## config.mk

```make
export PLATFORM = ihp-sg13g2
export DESIGN_NAME = randomizer_par_flat
export DESIGN_NICKNAME = d
export VERILOG_FILES = /design/src/rtl/randomizer_pkg.sv /design/src/rtl/randomizer_if.sv /design/src/rtl/randomizer_lfsr_core.sv /design/src/rtl/randomizer_par.sv /design/src/flat_wrapper.sv
export SDC_FILE = /design/constraint.sdc
export NUM_CORES = 1
export LEC_CHECK = 0
export ABC_AREA = 1
export BUFFER_PORTS_ARGS = -buffer_cell sg13g2_buf_2
export CAP_MARGIN = 10
export CORE_MARGIN = 20
export CORE_UTILIZATION = 40
export DETAILED_ROUTE_END_ITERATION = 7
export GPL_ROUTABILITY_DRIVEN = 0
export SKIP_LAST_GASP = 1
export SLEW_MARGIN = 20
export SYNTH_ARGS = -nofsm -noshare
export SYNTH_HDL_FRONTEND = slang
export SYNTH_HIERARCHICAL = 1
export SYNTH_SLANG_ARGS = --single-unit
export TNS_END_PERCENT = 5
```

## constraint.sdc

```tcl
create_clock -name clock -period 1.05 [get_ports clock]
set_clock_uncertainty 0.1 [all_clocks]
set_input_delay 0.21 -clock clock [delete_from_list [all_inputs] [get_ports clock]]
set_output_delay 0.21 -clock clock [all_outputs]
set_load 0.02 [all_outputs]
```

## src/rtl/randomizer_pkg.sv

```systemverilog
// Shared constants and the single-bit Fibonacci LFSR step for the parallel randomizer.
package randomizer_pkg;

  localparam int unsigned LFSR_W       = 15;
  localparam int unsigned DATA_W       = 8;
  localparam logic [LFSR_W-1:0] TAP_MASK     = 15'h0003;
  localparam logic [LFSR_W-1:0] DEFAULT_SEED = 15'h4A80;

  // Step vectors are carried at a fixed maximum width so one function serves any LFSR_W.
  localparam int unsigned LFSR_MAX_W = 32;

  typedef logic [LFSR_MAX_W-1:0] lfsr_vec_t;

  typedef struct packed {
    lfsr_vec_t state;
    logic      fb;
  } lfsr_step_t;

  function automatic lfsr_step_t lfsr_step(input lfsr_vec_t   state,
                                           input lfsr_vec_t   mask,
                                           input int unsigned width);
    lfsr_step_t r;
    r.fb    = ^(state & mask);
    r.state = (state >> 1) | (lfsr_vec_t'(r.fb) << (width - 1));
    return r;
  endfunction

endpackage

```

## src/rtl/randomizer_if.sv

```systemverilog
// Streaming handshake bundle: input beat channel and output beat channel.
interface randomizer_if #(
  parameter int unsigned DATA_W = randomizer_pkg::DATA_W
);

  logic              in_valid;
  logic              in_ready;
  logic [DATA_W-1:0] in_data;
  logic              in_last;
  logic              out_valid;
  logic              out_ready;
  logic [DATA_W-1:0] out_data;
  logic              out_last;

  modport master (
    output in_valid, in_data, in_last, out_ready,
    input  in_ready, out_valid, out_data, out_last
  );

  modport slave (
    input  in_valid, in_data, in_last, out_ready,
    output in_ready, out_valid, out_data, out_last
  );

endinterface

```

## src/rtl/randomizer_lfsr_core.sv

```systemverilog
// Combinational DATA_W-step LFSR unroll; bit 0 of the data is scrambled first.
module randomizer_lfsr_core #(
  parameter int unsigned       LFSR_W   = randomizer_pkg::LFSR_W,
  parameter int unsigned       DATA_W   = randomizer_pkg::DATA_W,
  parameter logic [LFSR_W-1:0] TAP_MASK = randomizer_pkg::TAP_MASK
) (
  input  logic [LFSR_W-1:0] i_state,
  input  logic [DATA_W-1:0] i_data,
  output logic [LFSR_W-1:0] o_state,
  output logic [DATA_W-1:0] o_data
);

  import randomizer_pkg::*;

  lfsr_vec_t  w_state;
  lfsr_step_t w_step;

  always_comb begin
    w_state = lfsr_vec_t'(i_state);
    w_step  = '0;
    o_data  = '0;
    for (int unsigned k = 0; k < DATA_W; k++) begin
      w_step    = lfsr_step(w_state, lfsr_vec_t'(TAP_MASK), LFSR_W);
      o_data[k] = i_data[k] ^ w_step.fb;
      w_state   = w_step.state;
    end
    o_state = w_state[LFSR_W-1:0];
  end

endmodule

```

## src/rtl/randomizer_par.sv

```systemverilog
// Parallel energy-dispersal randomizer with valid/ready streaming, frame-end reseed and bypass.
// Optional zero-seed guard: RANDOMIZER_ZERO_GUARD_EN.
module randomizer_par #(
  parameter int unsigned       LFSR_W       = randomizer_pkg::LFSR_W,
  parameter int unsigned       DATA_W       = randomizer_pkg::DATA_W,
  parameter logic [LFSR_W-1:0] TAP_MASK     = randomizer_pkg::TAP_MASK,
  parameter logic [LFSR_W-1:0] DEFAULT_SEED = randomizer_pkg::DEFAULT_SEED
) (
  input  logic              clock,
  input  logic              reset_n,
  input  logic              load,
  input  logic [LFSR_W-1:0] seed,
  input  logic              enable,
  randomizer_if.slave       bus,
  output logic              seed_err
);

  import randomizer_pkg::*;

  logic [LFSR_W-1:0] r_state;
  logic [LFSR_W-1:0] r_seed;
  logic              r_out_valid;
  logic [DATA_W-1:0] r_out_data;
  logic              r_out_last;

  logic [LFSR_W-1:0] w_core_state;
  logic [DATA_W-1:0] w_core_data;
  logic [LFSR_W-1:0] w_load_val;
  logic              w_in_ready;
  logic              w_accept;

  assign w_in_ready    = !load && (!r_out_valid || bus.out_ready);
  assign w_accept      = bus.in_valid && w_in_ready;

  assign bus.in_ready  = w_in_ready;
  assign bus.out_valid = r_out_valid;
  assign bus.out_data  = r_out_data;
  assign bus.out_last  = r_out_last;

  randomizer_lfsr_core #(
    .LFSR_W   (LFSR_W),
    .DATA_W   (DATA_W),
    .TAP_MASK (TAP_MASK)
  ) u_core (
    .i_state (r_state),
    .i_data  (bus.in_data),
    .o_state (w_core_state),
    .o_data  (w_core_data)
  );

`ifdef RANDOMIZER_ZERO_GUARD_EN
  logic r_seed_err;

  assign w_load_val = (seed == '0) ? DEFAULT_SEED : seed;

  always_ff @(posedge clock or negedge reset_n) begin
    if (!reset_n) begin
      r_seed_err <= 1'b0;
    end else if (load && (seed == '0)) begin
      r_seed_err <= 1'b1;
    end
  end

  assign seed_err = r_seed_err;
`else
  assign w_load_val = seed;
  assign seed_err   = 1'b0;
`endif

  // load wins over frame-end reseed; a last beat reseeds even when bypassed.
  always_ff @(posedge clock or negedge reset_n) begin
    if (!reset_n) begin
      r_state <= DEFAULT_SEED;
      r_seed  <= DEFAULT_SEED;
    end else if (load) begin
      r_state <= w_load_val;
      r_seed  <= w_load_val;
    end else if (w_accept) begin
      if (bus.in_last) begin
        r_state <= r_seed;
      end else if (enable) begin
        r_state <= w_core_state;
      end
    end
  end

  always_ff @(posedge clock or negedge reset_n) begin
    if (!reset_n) begin
      r_out_valid <= 1'b0;
      r_out_data  <= '0;
      r_out_last  <= 1'b0;
    end else if (w_accept) begin
      r_out_valid <= 1'b1;
      r_out_data  <= enable ? w_core_data : bus.in_data;
      r_out_last  <= bus.in_last;
    end else if (bus.out_ready) begin
      r_out_valid <= 1'b0;
    end
  end

  property p_hold_under_backpressure;
    @(posedge clock) disable iff (!reset_n)
      (r_out_valid && !bus.out_ready) |=>
        (r_out_valid && $stable(r_out_data) && $stable(r_out_last));
  endproperty

  a_hold_under_backpressure: assert property (p_hold_under_backpressure);

endmodule

```

## src/flat_wrapper.sv

```systemverilog
// flat-port wrapper written by rule: the top's interface ports become plain ports
module randomizer_par_flat import randomizer_pkg::*;
#(
  parameter int unsigned       LFSR_W       = randomizer_pkg::LFSR_W,
  parameter int unsigned       DATA_W       = randomizer_pkg::DATA_W,
  parameter logic [LFSR_W-1:0] TAP_MASK     = randomizer_pkg::TAP_MASK,
  parameter logic [LFSR_W-1:0] DEFAULT_SEED = randomizer_pkg::DEFAULT_SEED
)
  (clock, reset_n, load, seed, enable, seed_err, bus_in_valid, bus_in_data, bus_in_last, bus_out_ready, bus_in_ready, bus_out_valid, bus_out_data, bus_out_last);
  randomizer_if #(.DATA_W(DATA_W)) bus_i ();
  input  logic clock;
  input  logic reset_n;
  input  logic load;
  input  logic [LFSR_W-1:0] seed;
  input  logic enable;
  output logic seed_err;
  input wire logic [$bits(bus_i.in_valid)-1:0] bus_in_valid;
  input wire logic [$bits(bus_i.in_data)-1:0] bus_in_data;
  input wire logic [$bits(bus_i.in_last)-1:0] bus_in_last;
  input wire logic [$bits(bus_i.out_ready)-1:0] bus_out_ready;
  output wire logic [$bits(bus_i.in_ready)-1:0] bus_in_ready;
  output wire logic [$bits(bus_i.out_valid)-1:0] bus_out_valid;
  output wire logic [$bits(bus_i.out_data)-1:0] bus_out_data;
  output wire logic [$bits(bus_i.out_last)-1:0] bus_out_last;
  assign bus_i.in_valid = bus_in_valid;
  assign bus_i.in_data = bus_in_data;
  assign bus_i.in_last = bus_in_last;
  assign bus_i.out_ready = bus_out_ready;
  assign bus_in_ready = bus_i.in_ready;
  assign bus_out_valid = bus_i.out_valid;
  assign bus_out_data = bus_i.out_data;
  assign bus_out_last = bus_i.out_last;
  randomizer_par #(.LFSR_W(LFSR_W), .DATA_W(DATA_W), .TAP_MASK(TAP_MASK), .DEFAULT_SEED(DEFAULT_SEED)) u_core (.clock(clock), .reset_n(reset_n), .load(load), .seed(seed), .enable(enable), .bus(bus_i), .seed_err(seed_err));
endmodule
```

==> metrics.txt, run 1 <==
# TYPE chip_impl_metric gauge
chip_impl_metric{name="number_of_iterations_in_the_first_detailed_routing_pass",unit=""} 4
chip_impl_metric{name="hold_viol",unit=""} 0
chip_impl_metric{name="clock_latency",unit="ns"} 0.22
chip_impl_metric{name="area_of_the_multi_input_gates",unit="sq mm"} 0.001934
chip_impl_metric{name="floorplan_die_height",unit="um"} 145.0
chip_impl_metric{name="fmaxAchievable",unit="MHz"} 1017
chip_impl_metric{name="cts.clk_slew.worst_paths",unit="ns"} 0.04
chip_impl_metric{name="detail-route-antenna-nets",unit=""} 0
chip_impl_metric{name="regToRegSetupSlack",unit="ns"} 0.08
chip_impl_metric{name="fin_crit_sh",unit="%"} 93.64
chip_impl_metric{name="crit_required",unit="ns"} 0.74
chip_impl_metric{name="drc_errors",unit=""} 0
chip_impl_info{name="timing.hold.worst_endpoint",value="u_core/r_seed[9]$_DFFE_PN1P_"} 1
chip_impl_metric{name="die_width",unit="um"} 145.0
chip_impl_metric{name="io_buffers",unit=""} 40
chip_impl_metric{name="rr_worst_depth",unit=""} 8
chip_impl_metric{name="final-setup-viol-count",unit=""} 0
chip_impl_metric{name="h_tree_levels",unit=""} 3
chip_impl_metric{name="detailedRoute.firstIterationViolations",unit=""} 88
chip_impl_metric{name="critical_path_arrival",unit="ns"} 0.67
chip_impl_info{name="status",value="complete, no violations"} 1
chip_impl_metric{name="syn_area",unit="sq mm"} 0.004409
chip_impl_metric{name="vdd_drop_max",unit="mV"} 19.83
chip_impl_metric{name="synthesis.instances",unit=""} 328
chip_impl_metric{name="number_of_nets_in_the_synthesized_netlist",unit=""} 358
chip_impl_metric{name="post-synth-top-area-fraction",unit="%"} 44.45
chip_impl_metric{name="post_route_cells_drive_above_1_share",unit="%"} 24.50
chip_impl_metric{name="vias_per_cell",unit=""} 5.105
chip_impl_metric{name="design.final.nets",unit=""} 432
chip_impl_info{name="most_area_consuming_cells_after_synthesis",value="sg13g2_dfrbpq_1, sg13g2_nand2_1, sg13g2_nand3_1"} 1
chip_impl_metric{name="synth_seq_area_share",unit="%"} 44.45
chip_impl_metric{name="final_core_util",unit="%"} 48.05
chip_impl_metric{name="routed_wl",unit="mm"} 7.750
chip_impl_info{name="post-synth-top-area-cell",value="sg13g2_dfrbpq_1"} 1
chip_impl_metric{name="gr-total-overflow",unit=""} 0
chip_impl_metric{name="power_per_cell_area",unit="mW/mm^2"} 734.3
chip_impl_metric{name="num_antenna_cells",unit=""} 0
chip_impl_metric{name="max_cap_violations",unit=""} 0
chip_impl_metric{name="setup_total_negative_slack",unit="ns"} 0
chip_impl_metric{name="synth-warning-count",unit=""} 5
chip_impl_metric{name="start_util",unit="%"} 41.28
chip_impl_metric{name="io_pins",unit=""} 42
chip_impl_metric{name="sequential_cell_area",unit="sq mm"} 0.001961
chip_impl_metric{name="layout.filler_cells",unit=""} 675
chip_impl_metric{name="whs",unit="ns"} 0.02996
chip_impl_info{name="worstHoldStart",value="seed[9]"} 1
chip_impl_metric{name="grt_usage",unit="%"} 5.230
chip_impl_metric{name="routed-via-count",unit=""} 2042
chip_impl_metric{name="core_area",unit="sq mm"} 0.01068
chip_impl_metric{name="synth.avg_cell_area",unit="sq um"} 13.44
chip_impl_info{name="crit-reg2reg-launch",value="u_core/r_state[7]$_DFFE_PN1P_"} 1
chip_impl_metric{name="crit_fanout",unit=""} 3
chip_impl_metric{name="max-clock-path-buffers",unit=""} 2
chip_impl_metric{name="postSynthRegisterBits",unit=""} 40
chip_impl_info{name="rsz0062_at_grt",value="true"} 1
chip_impl_info{name="cp-start-kind",value="flop"} 1
chip_impl_metric{name="synth.distinct_cells",unit=""} 18
chip_impl_metric{name="cts_buffers",unit=""} 9
chip_impl_metric{name="max_slew.worst_pin.slew",unit="ns"} 0.2061
chip_impl_info{name="path_class",value="flop to primary output"} 1
chip_impl_info{name="end_kind",value="primary output"} 1
chip_impl_metric{name="clock_sink_count",unit=""} 40
chip_impl_metric{name="cts_setup_buffers",unit=""} 0
chip_impl_metric{name="final-max-slew-violation-count",unit=""} 0
chip_impl_metric{name="first_pass_grt_wire_length",unit="mm"} 12.36
chip_impl_metric{name="slew_headroom",unit="%"} 91.78
chip_impl_metric{name="floorplan.die_area",unit="sq mm"} 0.02102
chip_impl_info{name="tritoncts",value="built"} 1
chip_impl_metric{name="static-leakage-power",unit="nW"} 369.7
chip_impl_metric{name="place_hpwl",unit="mm"} 6.350
chip_impl_metric{name="taps",unit=""} 0
chip_impl_metric{name="antenna_found_initial",unit=""} 0
chip_impl_metric{name="fanout_violations",unit=""} 0
chip_impl_metric{name="worstHoldPathCells",unit=""} 2
chip_impl_metric{name="layout-area-overhead-vs-synth",unit="%"} 16.38
chip_impl_info{name="root_buffer",value="sg13g2_buf_4"} 1
chip_impl_metric{name="grt_pass1_vias",unit=""} 2162
chip_impl_metric{name="std_cell_rows",unit=""} 27
chip_impl_info{name="hp-class",value="input pin to flop"} 1
chip_impl_metric{name="drt-wirelength-per-cell",unit="um"} 19.38
chip_impl_metric{name="maximum_number_of_pins_on_one_net_before_global_route_repair",unit=""} 9
chip_impl_metric{name="final_period_minus_worst_setup_slack",unit="ns"} 0.9832
chip_impl_info{name="regToRegEndpoint",value="u_core/r_state[13]$_DFFE_PN0P_"} 1
==> layout make-up <==
type | count | area share (%)
multi-input combinational | 219 | 37.69
clock buffer | 9 | 2.546
tie | 1 | 0.1414
sequential | 40 | 38.22
inverter | 46 | 5.375
timing repair buffer | 85 | 16.02
==> per-layer routing <==
metal	global-route usage, %	share of wire, %	routed length [um]	vias to the layer above
Metal1	-	-	-	1190
Metal2	10.98	47	3657	842
Metal3	9.970	52	4027	10
Metal4	0	0.84	65	0
Metal5	0	0	0	-
==> cell usage after synthesis <==
library cell     instances
sg13g2_buf_1            12
sg13g2_nor2_1            2
sg13g2_buf_4             2
sg13g2_tielo             1
sg13g2_o21ai_1          33
sg13g2_a21oi_1           6
sg13g2_nand2_1          82
sg13g2_buf_2             5
sg13g2_inv_1            44
sg13g2_inv_8             2
sg13g2_buf_8             3
sg13g2_nand3_1          35
sg13g2_a21oi_2           1
sg13g2_a22oi_1           2
sg13g2_nand2b_1         24
sg13g2_xnor2_1           8
sg13g2_dfrbpq_1         40
sg13g2_nand2_2          26
==> flip-flops by register name, summed over array words and instances (netlist names) <==
register / count
u_core/bus.out_valid: 1
u_core/bus.out_data: 8
u_core/r_seed: 15
u_core/bus.out_last: 1
u_core/r_state: 15
==> where the power goes <==
part	internal (W)	total, W	switching (W)
sequential	0.00229	0.00237	0.0000856
combinational	0.000346	0.000745	0.000399
clock	0.000314	0.000650	0.000335
total	0.00295	0.00377	0.000820
==> critical path, stage by stage (launching register included) <==
cell             delay, ns
sg13g2_dfrbpq_2       0.19
sg13g2_a21oi_2        0.08
sg13g2_buf_2          0.10
sg13g2_buf_8          0.08
==> cells in the final DEF, fill, tap and decap left out, drive strengths merged <==
cell	instances
xnor2	8
nand2	108
dfrbpq	40
nand2b	24
tielo	1
buf	94
a21oi	7
nand3	35
nor2	2
o21ai	33
inv	46
a22oi	2
==> cells by family (layout without fill, tap and decap cells) <==
family	count (synthesis)	after routing	synth area share, %
xor+xnor	8	8	2.634
compound gates	42	42	8.846
buf+inv	68	140	11.52
other cells	1	1	0.1646
flops	40	40	44.45
simple gates	169	169	32.39
==> worst max-delay path by stage <==
stage / to / slack (ns) / cells past startpoint / startpoint
floorplan: u_core/r_state[0]$_DFFE_PN0P_ / 0.03 / 7 / u_core/bus.out_valid$_DFFE_PN0P_
CTS: bus_in_ready / 0.004 / 3 / u_core/bus.out_valid$_DFFE_PN0P_
detailed placement: u_core/r_state[3]$_DFFE_PN0P_ / -0.01 / 8 / bus_in_last
finish: bus_in_ready / 0.07 / 3 / u_core/bus.out_valid$_DFFE_PN0P_
global placement: u_core/r_state[5]$_DFFE_PN0P_ / 0.002 / 8 / bus_in_last
global route: u_core/r_state[13]$_DFFE_PN0P_ / -0.01 / 8 / u_core/r_state[7]$_DFFE_PN1P_
==> stage by stage <==
step           power [W]  worst slack [ns]  cell area [sq um]  std cells
6_report        0.003768           0.06676               5131        400
4_1_cts         0.003800          0.004043               5113        400
2_1_floorplan   0.002891           0.02771               4409        328
3_5_place_dp    0.003142          -0.01481               4982        391
5_1_grt         0.003953          -0.01088               5131        400
3_3_place_gp    0.003124          0.001599               4982        391
==> timing repair <==
item,in CTS,in global routing
resized for setup,0,3
setup endpoints to repair,0,4
hold buffers,0,0
Power figures use the tool's default switching activity.
==> run 2, diff against run 1 <==
Settings changed: CORE_MARGIN 20 to 24.
==> run 2 against run 1 <==
Count of clock-buffer cells in the layout unchanged. Total power rose by 0.57%. First-iteration DRC count is 4.5% higher. Largest cell class unchanged. Sequential share of layout area grew 0.36 points. Setup slack lost 0.016 ns. Non-clock buffer count fell by 3. Clock power rose by 2%.
==> metrics.txt, run 2 (synthesis gave the netlist of run 1 again) <==
# TYPE chip_impl_metric gauge
chip_impl_info{name="layout.cells.most_common_list",value="sg13g2_nand2_1, sg13g2_buf_2, sg13g2_inv_1, sg13g2_dfrbpq_1, sg13g2_nand3_1"} 1
chip_impl_metric{name="max_slew.worst_pin.slew",unit="ns"} 0.2280
chip_impl_metric{name="cts_setup_buffers",unit=""} 0
chip_impl_metric{name="first_pass_grt_wire_length",unit="mm"} 13.00
chip_impl_info{name="timing.critical_path.cells",value="a21oi_2, buf_2, buf_8"} 1
chip_impl_metric{name="cts_buffers",unit=""} 9
chip_impl_metric{name="number_of_iterations_in_the_first_detailed_routing_pass",unit=""} 4
chip_impl_metric{name="power_per_cell_area",unit="mW/mm^2"} 744.0
chip_impl_metric{name="vdd_drop_max",unit="mV"} 8.398
chip_impl_info{name="cpLargestDelayFamily",value="flip-flops"} 1
chip_impl_info{name="layout_commonest_cell",value="sg13g2_nand2_1"} 1
chip_impl_metric{name="crit_buf_inv",unit=""} 2
chip_impl_metric{name="design.final.nets",unit=""} 429
chip_impl_metric{name="cts.clk_slew.worst_paths",unit="ns"} 0.04
chip_impl_metric{name="place_hpwl",unit="mm"} 6.738
chip_impl_metric{name="crit_required",unit="ns"} 0.74
chip_impl_info{name="hp-class",value="input pin to flop"} 1
chip_impl_metric{name="die_width",unit="um"} 153.0
chip_impl_info{name="tritoncts",value="built"} 1
chip_impl_metric{name="maximum_number_of_pins_on_one_net_before_global_route_repair",unit=""} 9
chip_impl_metric{name="final-setup-viol-count",unit=""} 0
chip_impl_metric{name="grt_pass1_vias",unit=""} 2252
chip_impl_metric{name="h_tree_levels",unit=""} 3
chip_impl_metric{name="static-leakage-power",unit="nW"} 366.8
chip_impl_metric{name="detailedRoute.firstIterationViolations",unit=""} 92
chip_impl_metric{name="std_cell_rows",unit=""} 27
chip_impl_metric{name="num_antenna_cells",unit=""} 0
chip_impl_metric{name="whs",unit="ns"} 0.03011
chip_impl_metric{name="placement.setup.worst_slack",unit="ns"} -0.08142
chip_impl_metric{name="drc_errors",unit=""} 0
chip_impl_metric{name="crit_fanout",unit=""} 3
chip_impl_metric{name="hold_viol",unit=""} 0
chip_impl_metric{name="io_buffers",unit=""} 40
chip_impl_metric{name="max-clock-path-buffers",unit=""} 2
chip_impl_metric{name="floorplan_die_height",unit="um"} 153.0
chip_impl_metric{name="clock_sink_count",unit=""} 40
chip_impl_metric{name="max_cap_violations",unit=""} 0
chip_impl_info{name="path_class",value="flop to primary output"} 1
chip_impl_metric{name="fmaxAchievable",unit="MHz"} 1001
chip_impl_metric{name="drt-wirelength-per-cell",unit="um"} 20.95
chip_impl_metric{name="fin_crit_sh",unit="%"} 95.14
chip_impl_metric{name="layout-area-overhead-vs-synth",unit="%"} 15.51
chip_impl_metric{name="postLayoutSetupSlackWorst",unit="ns"} 0.05102
chip_impl_metric{name="vias_per_cell",unit=""} 5.365
chip_impl_info{name="end_kind",value="primary output"} 1
chip_impl_info{name="root_buffer",value="sg13g2_buf_4"} 1
chip_impl_metric{name="slowest_stage_delay_on_critical_path",unit="ns"} 0.20
chip_impl_metric{name="clock_latency",unit="ns"} 0.23
chip_impl_metric{name="post_route_cells_drive_above_1_share",unit="%"} 23.93
chip_impl_metric{name="final-max-slew-violation-count",unit=""} 0
chip_impl_metric{name="slew_headroom",unit="%"} 90.91
chip_impl_metric{name="routed-via-count",unit=""} 2130
chip_impl_info{name="critical_path.slowest_cell",value="sg13g2_dfrbpq_2"} 1
chip_impl_metric{name="core_area",unit="sq mm"} 0.01068
chip_impl_metric{name="final_period_minus_worst_setup_slack",unit="ns"} 0.9990
chip_impl_metric{name="fanout_violations",unit=""} 0
chip_impl_info{name="rsz0062_at_grt",value="true"} 1
chip_impl_metric{name="grt_usage",unit="%"} 4.952
chip_impl_info{name="cp-start-kind",value="flop"} 1
chip_impl_metric{name="critical_path_arrival",unit="ns"} 0.69
chip_impl_metric{name="floorplan.die_area",unit="sq mm"} 0.02340
chip_impl_metric{name="start_util",unit="%"} 41.28
chip_impl_metric{name="io_pins",unit=""} 42
chip_impl_metric{name="antenna_found_initial",unit=""} 0
chip_impl_metric{name="power",unit="W"} 0.003789
chip_impl_info{name="status",value="complete, no violations"} 1
chip_impl_metric{name="detail-route-antenna-nets",unit=""} 0
chip_impl_metric{name="taps",unit=""} 0
chip_impl_metric{name="gr-total-overflow",unit=""} 0
chip_impl_metric{name="routed_wl",unit="mm"} 8.318
[run 2: cell count changes in the layout (fill, tap and decap cells not counted)]
cell             delta
sg13g2_buf_2        -3
sg13g2_dfrbpq_1     -2
sg13g2_buf_4        -2
sg13g2_dfrbpq_2     +2
sg13g2_buf_1        +2
[run 2: timing repair]
item / in CTS / in global routing
cloned: 0 / 0
resized for setup: 2 / 3
hold buffers: 0 / 0
setup endpoints to repair: 1 / 9
pin swaps: 0 / 2
[run 2: worst register-to-register path, stage by stage, from the launching register on]
cell and delay [ns]:
sg13g2_dfrbpq_2 0.20, sg13g2_a21oi_2 0.08, sg13g2_nand3_1 0.16, sg13g2_buf_2 0.14, sg13g2_buf_8 0.09, sg13g2_nand3_1 0.04
sg13g2_nand2_1 0.05
[run 2: final timing paths]
kind | end | cells after the start | slack [ns] | start
setup reg to reg | u_core/r_state[11]$_DFFE_PN1P_ | 6 | 0.08 | u_core/bus.out_valid$_DFFE_PN0P_
hold / removal | u_core/r_seed[9]$_DFFE_PN1P_ | 2 | 0.03 | seed[9]
max in group asynchronous | u_core/bus.out_data[5]$_DFFE_PN0P_ | 2 | 0.41 | reset_n
hold reg to reg | u_core/bus.out_data[1]$_DFFE_PN0P_ | 2 | 0.19 | u_core/bus.out_data[1]$_DFFE_PN0P_
min in group asynchronous | u_core/r_seed[13]$_DFFE_PN0P_ | 1 | 0.14 | reset_n
setup / recovery | bus_in_ready | 3 | 0.05 | u_core/bus.out_valid$_DFFE_PN0P_
[run 2: power by group]
group	internal (W)	switching (W)
Clock	0.000314	0.000346
Combinational	0.000342	0.000408
Sequential	0.00229	0.0000890
Total	0.00295	0.000843
[run 2: metrics by stage]
| step | utilization [%] | area (sq um) | setup TNS, ns | cells |
|---|---|---|---|---|
| final | 47.69 | 5093 | 0 | 397 |
| after global routing | 47.69 | 5093 | -0.03407 | 397 |
| after CTS | 47.64 | 5088 | 0 | 397 |
| after detailed placement | 46.26 | 4941 | -0.7167 | 388 |
| after global placement | 46.26 | 4941 | -0.5762 | 388 |
| after floorplan | - | 4409 | 0 | 328 |
[run 2: layout make-up]
cell class,count,area [sq um]
sequential,40,1965
fill,697,5587
clock buffer,9,130.6
multi-input combinational,219,1934
inverter,46,275.8
timing repair buffer,82,780.2
tie,1,7.258
[run 2: routing by layer]
layer   vias up  GRT usage (%)  share of wire, %  routed length, um
Metal1     1182              -                 -                  -
Metal2      919          10.78                47               3945
Metal3       29          9.152                52               4295
Metal4        0              0              0.93                 77
Metal5        -              0                 0                  0
